`config.mk`:
```
export PLATFORM = ihp-sg13g2
export DESIGN_NAME = dvp_frame_source
export DESIGN_NICKNAME = d
export VERILOG_FILES = /design/src/rtl/dvp_frame_source_pkg.sv /design/src/rtl/dvp_pattern_pixel.sv /design/src/rtl/dvp_frame_source.sv
export SDC_FILE = /design/constraint.sdc
export NUM_CORES = 1
export LEC_CHECK = 0
export BUFFER_PORTS_ARGS = -buffer_cell sg13g2_buf_2
export CAP_MARGIN = 20
export CORE_ASPECT_RATIO = 0.8
export CORE_UTILIZATION = 60
export CTS_CLUSTER_SIZE = 7
export DETAILED_ROUTE_END_ITERATION = 8
export GPL_TIMING_DRIVEN = 1
export PLACE_DENSITY_LB_ADDON = 0.2
export SKIP_LAST_GASP = 1
export SLEW_MARGIN = 20
export SYNTH_ARGS = -nofsm -noshare
export SYNTH_HDL_FRONTEND = slang
export SYNTH_SLANG_ARGS = --single-unit
```
`constraint.sdc`:
```
create_clock -name clk -period 3.35 [get_ports clk]
set_input_delay 0.1675 -clock clk [delete_from_list [all_inputs] [get_ports clk]]
set_output_delay 0.1675 -clock clk [all_outputs]
set_load 0.03 [all_outputs]
```
`src/rtl/dvp_frame_source_pkg.sv`:
```
// Shared constants for the DVP test-frame source: pattern codes, bar colours,
// default VGA timing, FSM state encoding and width helpers.
package dvp_frame_source_pkg;

  localparam int DEF_H_ACTIVE  = 640;
  localparam int DEF_V_ACTIVE  = 480;
  localparam int DEF_H_BLANK   = 288;
  localparam int DEF_VS_LINES  = 3;
  localparam int DEF_VBP_LINES = 17;
  localparam int DEF_VFP_LINES = 10;

  typedef enum logic [1:0] {
    PAT_BARS  = 2'd0,
    PAT_GRAD  = 2'd1,
    PAT_SOLID = 2'd2,
    PAT_CHECK = 2'd3
  } pattern_t;

  typedef enum logic [2:0] {
    ST_IDLE,
    ST_VSYNC,
    ST_VBP,
    ST_ACTIVE,
    ST_VFP
  } state_t;

  localparam logic [11:0] BAR_WHITE   = 12'hFFF;
  localparam logic [11:0] BAR_YELLOW  = 12'hFF0;
  localparam logic [11:0] BAR_CYAN    = 12'h0FF;
  localparam logic [11:0] BAR_GREEN   = 12'h0F0;
  localparam logic [11:0] BAR_MAGENTA = 12'hF0F;
  localparam logic [11:0] BAR_RED     = 12'hF00;
  localparam logic [11:0] BAR_BLUE    = 12'h00F;
  localparam logic [11:0] BAR_BLACK   = 12'h000;

  function automatic logic [11:0] bar_colour(input logic [2:0] idx);
    case (idx)
      3'd0:    return BAR_WHITE;
      3'd1:    return BAR_YELLOW;
      3'd2:    return BAR_CYAN;
      3'd3:    return BAR_GREEN;
      3'd4:    return BAR_MAGENTA;
      3'd5:    return BAR_RED;
      3'd6:    return BAR_BLUE;
      default: return BAR_BLACK;
    endcase
  endfunction

  function automatic int cnt_w(input int n);
    return (n < 2) ? 1 : $clog2(n);
  endfunction

  // Pixel coordinates keep at least 6 bits so bit 5 exists for gradient/checker.
  function automatic int pix_w(input int n);
    return ($clog2(n) < 6) ? 6 : $clog2(n);
  endfunction

  function automatic int max_int(input int a, input int b);
    return (a > b) ? a : b;
  endfunction

endpackage

```
`src/rtl/dvp_pattern_pixel.sv`:
```
// Combinational test-pattern generator: pixel coordinate to 12-bit {R,G,B}.
module dvp_pattern_pixel
  import dvp_frame_source_pkg::*;
#(
  parameter int H_ACTIVE = DEF_H_ACTIVE,
  parameter int XW       = 10,
  parameter int YW       = 9
) (
  input  logic [XW-1:0] x,
  input  logic [YW-1:0] y,
  input  logic [1:0]    sel,
  input  logic [11:0]   solid,
  input  logic [7:0]    frame_cnt,
  output logic [11:0]   rgb
);

  localparam int BAR_W = H_ACTIVE / 8;

  logic [2:0] bar;
  logic       unused_bits;

  assign bar         = 3'(x / XW'(BAR_W));
  assign unused_bits = ^{y, frame_cnt};

  always_comb begin
    rgb = '0;
    case (pattern_t'(sel))
      PAT_BARS:  rgb = bar_colour(bar);
      PAT_GRAD:  rgb = {x[5:2], y[5:2], frame_cnt[3:0]};
      PAT_SOLID: rgb = solid;
      PAT_CHECK: rgb = (x[5] ^ y[5]) ? BAR_WHITE : BAR_BLACK;
      default:   rgb = '0;
    endcase
  end

endmodule

```
`src/rtl/dvp_frame_source.sv`:
```
// OV7670-style DVP transmitter emitting VGA-timed test frames as RGB444
// byte pairs on vsync/href/data, clocked by the pclk it drives downstream.
module dvp_frame_source
  import dvp_frame_source_pkg::*;
#(
  parameter int H_ACTIVE  = DEF_H_ACTIVE,
  parameter int V_ACTIVE  = DEF_V_ACTIVE,
  parameter int H_BLANK   = DEF_H_BLANK,
  parameter int VS_LINES  = DEF_VS_LINES,
  parameter int VBP_LINES = DEF_VBP_LINES,
  parameter int VFP_LINES = DEF_VFP_LINES
) (
  input  logic        clk,
  input  logic        rst_n,
  input  logic        enable,
  input  logic [1:0]  pattern_sel,
  input  logic [11:0] solid_rgb,
  output logic        vsync,
  output logic        href,
  output logic [7:0]  data,
  output logic        busy,
  output logic        frame_done,
  output logic [7:0]  frame_cnt
);

  localparam int LINE_CLKS = 2 * H_ACTIVE + H_BLANK;
  localparam int MAX_LINES = max_int(max_int(V_ACTIVE, VS_LINES),
                                     max_int(VBP_LINES, VFP_LINES));
  localparam int CW = cnt_w(LINE_CLKS);
  localparam int LW = cnt_w(MAX_LINES);
  localparam int XW = pix_w(H_ACTIVE);
  localparam int YW = pix_w(V_ACTIVE);

  state_t         state, state_nxt;
  logic [CW-1:0]  col;
  logic [LW-1:0]  line;
  logic [1:0]     pat_sel;
  logic [11:0]    pat_rgb;
  logic [11:0]    rgb;
  int             lines_cur;
  logic           line_end, last_line, frame_end;
  logic           vsync_d, href_d, busy_d, done_d;
  logic [7:0]     data_d;

  assign line_end  = (col == CW'(LINE_CLKS - 1));
  assign last_line = (line == LW'(lines_cur - 1));
  assign frame_end = (state == ST_VFP) && line_end && last_line;

  always_comb begin
    lines_cur = 1;
    case (state)
      ST_VSYNC:  lines_cur = VS_LINES;
      ST_VBP:    lines_cur = VBP_LINES;
      ST_ACTIVE: lines_cur = V_ACTIVE;
      ST_VFP:    lines_cur = VFP_LINES;
      default:   lines_cur = 1;
    endcase
  end

  dvp_pattern_pixel #(
    .H_ACTIVE (H_ACTIVE),
    .XW       (XW),
    .YW       (YW)
  ) u_pixel (
    .x         (XW'(col >> 1)),
    .y         (YW'(line)),
    .sel       (pat_sel),
    .solid     (pat_rgb),
    .frame_cnt (frame_cnt),
    .rgb       (rgb)
  );

  always_ff @(posedge clk or negedge rst_n) begin
    if (!rst_n) begin
      state   <= ST_IDLE;
      col     <= '0;
      line    <= '0;
      pat_sel <= '0;
      pat_rgb <= '0;
    end else begin
      state <= state_nxt;
      if (state == ST_IDLE || line_end) col <= '0;
      else                              col <= col + 1'b1;
      if (state_nxt != state) line <= '0;
      else if (line_end)      line <= line + 1'b1;
      if (state_nxt == ST_VSYNC && state != ST_VSYNC) begin
        pat_sel <= pattern_sel;
        pat_rgb <= solid_rgb;
      end
    end
  end

  always_comb begin
    state_nxt = state;
    case (state)
      ST_IDLE:   if (enable) state_nxt = ST_VSYNC;
      ST_VSYNC:  if (line_end && last_line) state_nxt = ST_VBP;
      ST_VBP:    if (line_end && last_line) state_nxt = ST_ACTIVE;
      ST_ACTIVE: if (line_end && last_line) state_nxt = ST_VFP;
      ST_VFP:    if (frame_end) state_nxt = enable ? ST_VSYNC : ST_IDLE;
      default:   state_nxt = ST_IDLE;
    endcase
  end

  // Outputs decode the current position and are registered, so the pins
  // trail state/col by one clock; frame_done lands on the last VFP output clock.
  always_comb begin
    vsync_d = 1'b0;
    href_d  = 1'b0;
    data_d  = '0;
    busy_d  = (state != ST_IDLE);
    done_d  = frame_end;
    case (state)
      ST_VSYNC: vsync_d = 1'b1;
      ST_ACTIVE: begin
        if (col < CW'(2 * H_ACTIVE)) begin
          href_d = 1'b1;
          data_d = col[0] ? rgb[7:0] : {4'h0, rgb[11:8]};
        end
      end
      default: ;
    endcase
  end

  always_ff @(posedge clk or negedge rst_n) begin
    if (!rst_n) begin
      vsync      <= 1'b0;
      href       <= 1'b0;
      data       <= '0;
      busy       <= 1'b0;
      frame_done <= 1'b0;
      frame_cnt  <= '0;
    end else begin
      vsync      <= vsync_d;
      href       <= href_d;
      data       <= data_d;
      busy       <= busy_d;
      frame_done <= done_d;
      if (done_d) frame_cnt <= frame_cnt + 1'b1;
    end
  end

endmodule

```
==> run_results.csv, run 1 <==
group,metric,value,unit
outcome,outcome,"finished, violations left",
outcome,failed_checks,"max-fanout violations",
route,route.antenna.remaining_nets,0,
route,remaining_drc_errors,0,
route,avgViaCountPerCell,6.31,
floorplan,placement_row_count,21,
sta,hold_ws,0.0307,ns
sta,drv_fanout,1,
synthesis,netlist_area,5240,sq um
finish,number_of_nets_in_the_finished_design,369,
route,wirelength_metal2,4360,um
cts,cts_tree,"done",
floorplan,initial_utilization,63.4,%
synthesis,synth_area_per_cell,18.1,sq um
route,highest_metal_layer_with_signal_wires,"Metal4",
finish,layout.cells.most_common,"dfrbpq_1",
route,drt-wirelength-per-cell,24.7,um
pwr,share_clk_of_total_power,30.9,%
synthesis,syn-num-nets,307,
synthesis,yosysTopAreaCellShare,53.3,%
floorplan,tap_cells,0,
cts,ctsRootBufferMaster,"buf_4",
sta,setup_viol,0,
finish,final_layout_size_suffix_gt1_share,15.4,%
setup_path,rr_worst_depth,8,
cts,clock_tree.buffer_depth,2,
global_routing,first_pass_grt_wire_length,14300,um
cts,clkLatencyLatePin,0.33,ns
pwr,static-leakage-power,177,nW
pwr,peakVddDrop,4.83,mV
floorplan,die_x,139,um
cts,hold_buffers,0,
synthesis,post-synth-top-area-cell,"dfrbpq_1",
sta,total_negative_slack_for_setup_checks,0,ns
setup_path,timing.critical_path.to_type,"flop",
route,drtIter0Drc,123,
floorplan,floorplan.die_area,16500,sq um
place,routabilityCongestion,0.459,
synthesis,synth.lib_cells_used.distinct,30,
setup_path,required,3.56,ns
pwr,p_int,1.48,mW
worst_hold_path,hold_path_depth,2,
sta,worst_rel_slew_slack,85.2,%
synthesis,synth.yosys.warnings,1,
synthesis,gate_count_post_synth,290,
synthesis,synth-seq-area-share,53.3,%
global_routing,via_count_of_the_first_global_routing_pass,2352,
place,port_buffers,36,
floorplan,die_h,119,um
finish,regArea,2790,sq um
sta,final_max_slew_viol_count,0,
finish,fillers,373,
global_routing,grt_start_max_net_pins,17,
setup_path,critical_path_slowest_stage_cell,"buf_1",
route,routed_metal4_length,171,um
pwr,switchingPower,0.332,mW
global_routing,grt_remaining_overflow,0,
finish,area_delta_synth_final,14.6,%
global_routing,grt_usage,7.73,%
finish,commonest_cells_after_routing_fill_and_taps_aside,"dfrbpq_1, nor2_1, buf_2",
synthesis,synth_area_leaders,"dfrbpq_1, xnor2_1, mux2_1",
cts,clock_sink_count,57,
cts,postCtsResizedCells,0,
route,firstDrtPassIters,4,
global_routing,initial_antenna_violation_count,0,
route,metal3_length,4300,um
setup_path,timing.critical_path.cells,"buf_1, nand3b_1, nor3_1, nor2_1, or4_1, a21oi_2, buf_1, mux2_1",
cts,postCtsSetupRepairBufs,0,
sta,tightest_slew,0.371,ns
route,routed_wirelength,8830,um
floorplan,core-area,8270,sq um
finish,multi_input_combinational_cell_area,2230,sq um
pwr,power.share.sequential,59.4,%
setup_path,cpPeakStageDelay,0.28,ns
setup_path,cp_class,"reg2reg",
sta,grt_setup_unrepaired,"no",
setup_path,worst_ep_arrival_time,2.25,ns
place,hpwl,6690,um
worst_hold_path,min-delay-path-class,"in2reg",
sta,clock_skew,0.00385,ns
pwr,power.combinational.fraction,9.7,%
floorplan,io_pins,37,
finish,antenna_cells,0,
run,drv_cap,0,
pwr,switching_share,18.3,%
cts,cts-buffers-inserted,17,
sta,final_min_period_over_clock_period,60.8,%
setup_path,crit_path_start_kind,"flop",
cts,cts-htree-levels,4,
synthesis,synth-seq-cells,57,
route,vias,2252,
sta,final.min_clock_period,2.04,ns
pwr,power.density,302,nW/um^2
setup_path,crit_path_max_fanout,8,
cts,cts.reportedPaths.clkPinSlew,0.03,ns
sta,hold_viol,0,
setup_path,cp_common_cell,"buf_1",
sta,max_clock_freq,491,MHz
==> flip-flops by register name (all words and copies together), names as in the netlist <==
signal / flops
frame_done: 1
col: 11
pat_rgb: 12
href: 1
line: 9
pat_sel: 2
busy: 1
frame_cnt: 8
vsync: 1
data: 8
state: 3
==> area by class of cell <==
type / count / area share [%]
clock buffers: 17 / 6.53
clock inverters: 7 / 0.634
flip-flops and latches: 57 / 46.5
multi-input cells: 205 / 37.1
repair buffers: 58 / 8.10
inverters: 13 / 1.18
==> synthesized netlist by cell type, drive strengths merged <==
| library cell | n |
|---|---|
| dfrbpq | 57 |
| nor2 | 36 |
| xnor2 | 19 |
| nand2 | 18 |
| buf | 15 |
| mux2 | 15 |
| a21oi | 13 |
| inv | 13 |
| o21ai | 13 |
| nor3 | 11 |
| xor2 | 11 |
| a221oi | 10 |
| a22oi | 8 |
| nor4 | 8 |
| nand4 | 7 |
| nand2b | 6 |
| nand3 | 6 |
| or2 | 5 |
| or3 | 4 |
| a21o | 3 |
| and2 | 3 |
| nor2b | 3 |
| or4 | 3 |
| nand3b | 2 |
| and3 | 1 |
==> cells by family after synthesis <==
group	Yosys count	share of synthesized area [%]
buffers and inverters	28	4.22
flip-flops	57	53.3
AND/OR/NAND/NOR	113	19.2
multiplexers	15	5.19
XOR/XNOR	30	8.31
AO/OA/AOI/OAI	47	9.76
==> critical path: cells and delay by family (launching register included) <==
family / cells / cell delay, ns
and+or+nand+nor: 4 / 0.81
AOI/OAI and AO/OA: 1 / 0.25
muxes: 1 / 0.22
DFF: 1 / 0.23
buffers and inverters: 2 / 0.41
==> path summary, 6_finish.rpt <==
path,to,slack [ns],startpoint
max,pat_rgb[10],1.31,state[2]
min,pat_sel[0],0.03,pattern_sel[0]
max reg2reg,pat_rgb[10],1.31,state[2]
min reg2reg,frame_cnt[4],0.29,frame_cnt[4]
max in group asynchronous,pat_rgb[0],2.37,rst_n
min in group asynchronous,line[5],0.06,rst_n
==> power groups by stage <==
| stage | registers (mW) | logic [mW] | clock network (mW) |
|---|---|---|---|
| 2_1_floorplan | 1.07 | 0.137 | 0 |
| 3_3_place_gp | 1.08 | 0.172 | 0 |
| 3_5_place_dp | 1.09 | 0.174 | 0 |
| 4_1_cts | 1.08 | 0.177 | 0.566 |
| 5_1_grt | 1.08 | 0.197 | 0.598 |
| 6_report | 1.08 | 0.177 | 0.561 |
==> per-stage QoR <==
| stage | cells | total power, mW | utilization, % | setup slack [ns] | instance area, sq um |
|---|---|---|---|---|---|
| after floorplan | 290 | 1.21 | - | 1.75 | 5240 |
| after detailed placement | 333 | 1.26 | 67.4 | 1.31 | 5580 |
| after global placement | 333 | 1.26 | 67.4 | 1.43 | 5580 |
| final | 357 | 1.82 | 72.6 | 1.31 | 6010 |
| after global routing | 357 | 1.88 | 72.6 | 1.15 | 6010 |
| after CTS | 357 | 1.82 | 72.6 | 1.31 | 6010 |
==> routing by layer <==
metal	GRT usage, %	vias up
Metal1	-	1179
Metal2	18.2	1032
Metal3	13.3	41
Metal4	0	0
Metal5	0	-
Note: power is estimated with default switching activity, not from simulation.
==> run 2: changes to the inputs <==
--- a/config.mk
+++ b/config.mk
@@ -5,10 +5,11 @@
 export SDC_FILE = /design/constraint.sdc
 export NUM_CORES = 1
 export LEC_CHECK = 0
+export ABC_AREA = 1
 export BUFFER_PORTS_ARGS = -buffer_cell sg13g2_buf_2
 export CAP_MARGIN = 20
 export CORE_ASPECT_RATIO = 0.8
-export CORE_UTILIZATION = 60
+export CORE_UTILIZATION = 52
 export CTS_CLUSTER_SIZE = 7
 export DETAILED_ROUTE_END_ITERATION = 8
 export GPL_TIMING_DRIVEN = 1
==> constraint.sdc (replaced) <==
create_clock -name clk -period 1.7 [get_ports clk]
set_input_delay 0.085 -clock clk [delete_from_list [all_inputs] [get_ports clk]]
set_output_delay 0.085 -clock clk [all_outputs]
set_load 0.03 [all_outputs]
==> run 2 against run 1 <==
The run still ends with max-fanout violations unresolved; flip-flop and latch count is the same; first-iteration DRC count grew 9.8%; register-to-register slack lost 1.2 ns; clock-buffer cell count is the same; cell area grew 4.2%; critical path depth grew 1; synthesized cell count grew 10%; fmax grew 29%; final cell count grew 14%; synthesized area shrank 1.1%; largest cell class unchanged; largest power group unchanged.
==> run_results.csv, run 2 <==
group,metric,value,unit
synthesis,gate_count_post_synth,319,
finish,final_layout_size_suffix_gt1_share,17.6,%
finish,registers.top_by_ff_count,"pat_rgb",
pwr,power.density,471,nW/um^2
route,drtIter0Drc,135,
finish,number_of_flip_flops_in_the_largest_register,12,
synthesis,synth.yosys.warnings,1,
floorplan,core-area,9640,sq um
synthesis,synth_most_common_cell,"nand2_1",
setup_path,cp_class,"reg2reg",
finish,layout.cells.most_common,"nand2_1",
place,place_inst,369,
place,hpwl,7040,um
place,port_buffers,36,
finish,number_of_nets_in_the_finished_design,420,
floorplan,die_h,124,um
route,avgViaCountPerCell,5.83,
cts,hold_buffers,15,
route,firstDrtPassIters,4,
setup_path,crit_path_start_kind,"flop",
route,vias,2379,
cts,clock_tree.buffer_depth,2,
synthesis,synth_comb_area_leader,"simple AND/OR/NAND/NOR gates",
cts,ctsRootBufferMaster,"buf_4",
finish,antenna_cells,0,
synthesis,syn-num-nets,336,
sta,worst_rel_slew_slack,86.2,%
floorplan,tap_cells,0,
floorplan,die_x,147,um
sta,setup_viol,0,
sta,tightest_slew,0.347,ns
global_routing,grt_start_max_net_pins,17,
finish,post-route-util,64.9,%
finish,commonest_cells_after_routing_fill_and_taps_aside,"nand2_1, dfrbpq_1, nor2_1",
place,post-place-ws,0.125,ns
synthesis,post-synth-top-area-cell,"dfrbpq_1",
route,remaining_drc_errors,0,
setup_path,worst_ep_arrival_time,1.79,ns
floorplan,floorplan.die_area,18200,sq um
sta,grt_setup_unrepaired,"no",
synthesis,synth.lib_cells_used.distinct,31,
setup_path,crit_path_max_fanout,8,
pwr,static-leakage-power,254,nW
sta,final.min_clock_period,1.58,ns
floorplan,placement_row_count,23,
route,routed_wirelength,9080,um
synthesis,yosysTopAreaCellShare,53.9,%
finish,area_delta_synth_final,20.8,%
worst_hold_path,min-delay-path-class,"in2reg",
floorplan,initial_utilization,53.7,%
synthesis,synth_simple_gate_area_share,25.2,%
cts,postCtsSetupRepairBufs,0,
synthesis,synth_area_leaders,"dfrbpq_1, nand2_1, nor2_1",
place,routabilityCongestion,0.466,
cts,cts.reportedPaths.clkPinSlew,0.03,ns
cts,cts_tree,"done",
setup_path,timing.critical_path.to_type,"flop",
synthesis,ys_top_cells_by_count,"nand2_1, dfrbpq_1, nor2_1, inv_1",
cts,cts-htree-levels,4,
sta,max_clock_freq,634,MHz
cts,postCtsResizedCells,0,
route,route.antenna.remaining_nets,0,
outcome,failed_checks,"max-fanout violations",
sta,clock_skew,0.00354,ns
setup_path,required,1.91,ns
synthesis,yosys.area_share.xor_xnor,3.92,%
sta,hold_viol,0,
pwr,peakVddDrop,3.83,mV
sta,total_negative_slack_for_setup_checks,0,ns
sta,final_min_period_over_clock_period,92.8,%
synthesis,synth_area_per_cell,16.2,sq um
synthesis,share_of_cell_area_taken_by_muxes_after_synthesis,4.20,%
run,drv_cap,0,
synthesis,netlist_area,5180,sq um
global_routing,first_pass_grt_wire_length,15000,um
global_routing,grt_remaining_overflow,0,
synthesis,synth-seq-area-share,53.9,%
finish,fin_cells,408,
sta,worst_slack,0.122,ns
route,drt-wirelength-per-cell,22.3,um
sta,final_max_slew_viol_count,0,
cts,clkLatencyLatePin,0.33,ns
cts,cts-buffers-inserted,17,
global_routing,grt_usage,7.28,%
cts,clock_sink_count,57,
sta,drv_fanout,1,
synthesis,primary_ff_master_synth,"dfrbpq_1",
outcome,outcome,"finished, violations left",
global_routing,initial_antenna_violation_count,0,
global_routing,via_count_of_the_first_global_routing_pass,2477,
floorplan,io_pins,37,
synthesis,complex_gate_fraction_of_the_synthesized_area,7.56,%
synthesis,synth-seq-cells,57,
finish,biggestRegsByFlops,"pat_rgb: 12 flops, col: 11 flops, line: 9 flops",
[run 2: cell types whose count changed after synthesis, sizes merged, moves of 7 or more]
cell and change:
nor2 +7, buf -10, nand3 +8, nand2 +51, xnor2 -10, inv +22
[run 2: cells by family after synthesis]
group,after synthesis
XOR/XNOR,14
flip-flops,57
AND/OR/NAND/NOR,158
AO/OA/AOI/OAI,38
multiplexers,12
buffers and inverters,40
[run 2: area by class of cell]
| class | instances | area (sq um) |
|---|---|---|
| Sequential cell | 57 | 2790 |
| Clock inverter | 7 | 38.1 |
| Inverter | 35 | 210 |
| Multi-Input combinational cell | 222 | 2120 |
| Fill cell | 474 | 3380 |
| Clock buffer | 17 | 392 |
| Timing Repair Buffer | 70 | 709 |
[run 2: final timing paths]
| path | start | end | slack [ns] | depth (start not counted) |
|---|---|---|---|---|
| worst min-delay path | enable | state[0] | 0.04 | 3 |
| worst max register to register | col[9] | pat_rgb[8] | 0.12 | 9 |
| worst min register to register | frame_cnt[7] | frame_cnt[7] | 0.28 | 1 |
| max in group asynchronous | rst_n | col[5] | 0.82 | 4 |
| worst max-delay path | col[9] | pat_rgb[8] | 0.12 | 9 |
| min in group asynchronous | rst_n | frame_cnt[6] | 0.35 | 2 |
[run 2: critical path, stage by stage, from the launching register on]
cell and delay [ns]:
dfrbpq_1 0.23, nand3_1 0.17, nor4_2 0.15, nand2_2 0.11, inv_2 0.07, nand2_2 0.07
nor3_2 0.09, o21ai_1 0.16, buf_1 0.22, mux2_1 0.18
[run 2: metal layers]
layer	global-route usage [%]	vias up	wire, um
Metal1	-	1269	-
Metal2	18.2	1075	4990
Metal3	11.7	35	3950
Metal4	0	0	137
Metal5	0	-	0
[run 2: report_power, final]
| part | switching [mW] | internal [mW] | total, mW |
|---|---|---|---|
| clock network | 0.389 | 0.719 | 1.11 |
| registers | 0 | 1.79 | 1.79 |
| logic | 0.0235 | 0.0307 | 0.0542 |
[run 2: metrics by stage]
stage               power (mW)  hold WS (ns)  cell area (sq um)
floorplan                 1.81         0.182               5180
global placement          1.84         0.270               5580
detailed placement        1.84         0.271               5580
CTS                       2.97        0.0451               6260
global route              3.03        0.0505               6260
finish                    2.95        0.0428               6260
==> run 3: changes to the inputs <==
--- a/config.mk
+++ b/config.mk
@@ -5,11 +5,10 @@
 export SDC_FILE = /design/constraint.sdc
 export NUM_CORES = 1
 export LEC_CHECK = 0
-export ABC_AREA = 1
 export BUFFER_PORTS_ARGS = -buffer_cell sg13g2_buf_2
 export CAP_MARGIN = 20
 export CORE_ASPECT_RATIO = 0.8
-export CORE_UTILIZATION = 52
+export CORE_UTILIZATION = 45
 export CTS_CLUSTER_SIZE = 7
 export DETAILED_ROUTE_END_ITERATION = 8
 export GPL_TIMING_DRIVEN = 1
==> run 3 against run 2 <==
The flow still finishes with violations (max-fanout violations); sequential share of layout area is 1.1 points lower; first-iteration DRC count is 30% lower; critical path depth is 1 lower.
==> run_results.csv, run 3 (synthesis gave the netlist of run 1 again) <==
group,metric,value,unit
global_routing,grt_usage,6.74,%
setup_path,critical_path.reg2reg.endpoint,"pat_rgb[6]",
sta,max_clock_freq,627,MHz
sta,worst_rel_slew_slack,88.4,%
floorplan,tap_cells,0,
setup_path,critPathLaunch,"state[1]",
setup_path,cp_class,"reg2reg",
place,hpwl,7240,um
sta,final_min_period_over_clock_period,93.9,%
cts,clock_sink_count,57,
finish,multi_input_combinational_cell_area,2240,sq um
route,drt-wirelength-per-cell,24.7,um
setup_path,timing.critical_path.to_type,"flop",
cts,clkLatencyLatePin,0.33,ns
cts,ctsRootBufferMaster,"buf_4",
route,firstDrtPassIters,4,
route,drtIter0Drc,95,
sta,final_max_slew_viol_count,0,
finish,regArea,2790,sq um
outcome,outcome,"finished, violations left",
finish,fillers,618,
cts,cts.reportedPaths.clkPinSlew,0.03,ns
finish,stdcell_area,6420,sq um
setup_path,reg2reg_setup_slack,0.10,ns
run,drv_cap,0,
floorplan,initial_utilization,46.2,%
setup_path,critical_path.reg2reg.startpoint,"state[1]",
setup_path,crit_path_max_fanout,7,
place,port_buffers,36,
place,routabilityCongestion,0.470,
outcome,failed_checks,"max-fanout violations",
finish,commonest_cells_after_routing_fill_and_taps_aside,"dfrbpq_1, buf_2, nor2_1",
floorplan,die_h,132,um
cts,cts-buffers-inserted,17,
finish,post-route-util,56.6,%
floorplan,placement_row_count,25,
global_routing,via_count_of_the_first_global_routing_pass,2533,
finish,final_layout_size_suffix_gt1_share,15.9,%
place,dpl-instance-area,5690,sq um
sta,drv_fanout,1,
sta,setup_viol,0,
route,remaining_drc_errors,0,
route,avgViaCountPerCell,6.12,
setup_path,required,1.91,ns
finish,area_delta_synth_final,22.4,%
worst_hold_path,min-delay-path-class,"in2reg",
pwr,peakVddDrop,11.4,mV
global_routing,first_pass_grt_wire_length,15700,um
floorplan,io_pins,37,
floorplan,core-area,11300,sq um
sta,final.min_clock_period,1.60,ns
route,route.antenna.remaining_nets,0,
setup_path,worst_ep_arrival_time,1.81,ns
finish,number_of_nets_in_the_finished_design,403,
finish,biggestRegsByFlops,"pat_rgb: 12 flops, col: 11 flops, line: 9 flops",
cts,cts_tree,"done",
route,vias,2393,
global_routing,grt_start_max_net_pins,17,
floorplan,die_x,156,um
pwr,totalPowerFinal,3.64,mW
finish,number_of_flip_flops_in_the_largest_register,12,
finish,antenna_cells,0,
worst_hold_path,worst_hold_startpoint,"enable",
sta,clock_skew,0.00508,ns
sta,tightest_slew,0.291,ns
route,routed_wirelength,9660,um
global_routing,grt_remaining_overflow,0,
sta,total_negative_slack_for_setup_checks,0,ns
setup_path,worst_setup_path_endpoint,"pat_rgb[6]",
cts,cts-htree-levels,4,
cts,clock_tree.buffer_depth,2,
finish,layout.cells.most_common,"dfrbpq_1",
finish,registers.top_by_ff_count,"pat_rgb",
pwr,static-leakage-power,346,nW
setup_path,rr_worst_depth,8,
sta,hold_ws,0.0843,ns
global_routing,initial_antenna_violation_count,0,
floorplan,floorplan.die_area,20500,sq um
pwr,power.density,567,nW/um^2
sta,hold_viol,0,
setup_path,crit_path_start_kind,"flop",
-- run 3: area by class of cell --
cell class                 count  share of cell area [%]
multi-input combinational    205                    34.9
clock buffer                  17                    6.11
sequential                    57                    43.5
timing repair buffer          92                    13.8
inverter                      13                    1.10
clock inverter                 7                   0.594
-- run 3: worst min path at each step --
stage	endpoint	depth (start not counted)	slack, ns
floorplan	busy	0	0.18
global placement	frame_cnt[7]	1	0.27
detailed placement	frame_cnt[7]	1	0.27
CTS	pat_rgb[1]	4	0.07
global route	pat_rgb[1]	4	0.08
finish	pat_rgb[1]	4	0.08
-- run 3: critical path: stages (launching register included) --
cell and delay, ns:
dfrbpq_1 0.24, buf_1 0.12, nor2_1 0.14, o21ai_1 0.09
and3_1 0.12, or4_1 0.30, a21oi_2 0.13, buf_2 0.16
mux2_1 0.18
-- run 3: where the power goes --
part,switching (mW),internal (mW)
Clock,0.401,0.720
Combinational,0.199,0.191
Sequential,0.0852,2.04
Total,0.684,2.95
-- run 3: repair_timing --
action,CTS,global route
resized for setup,0,3
hold buffers,15,0
setup buffers,0,4
endpoints found under the setup margin,0,26
endpoints found under the hold margin,16,0
-- run 3: routing by layer --
layer	global-route usage (%)	wire length (um)
Metal5	0	0
Metal4	0	154
Metal2	15.2	4720
Metal3	12.0	4790
-- run 3: metrics by stage --
step                setup slack, ns  std cells
floorplan                     0.101        290
global placement             0.0701        348
detailed placement           0.0412        348
CTS                          0.0538        387
global route               -0.00267        391
finish                        0.104        391
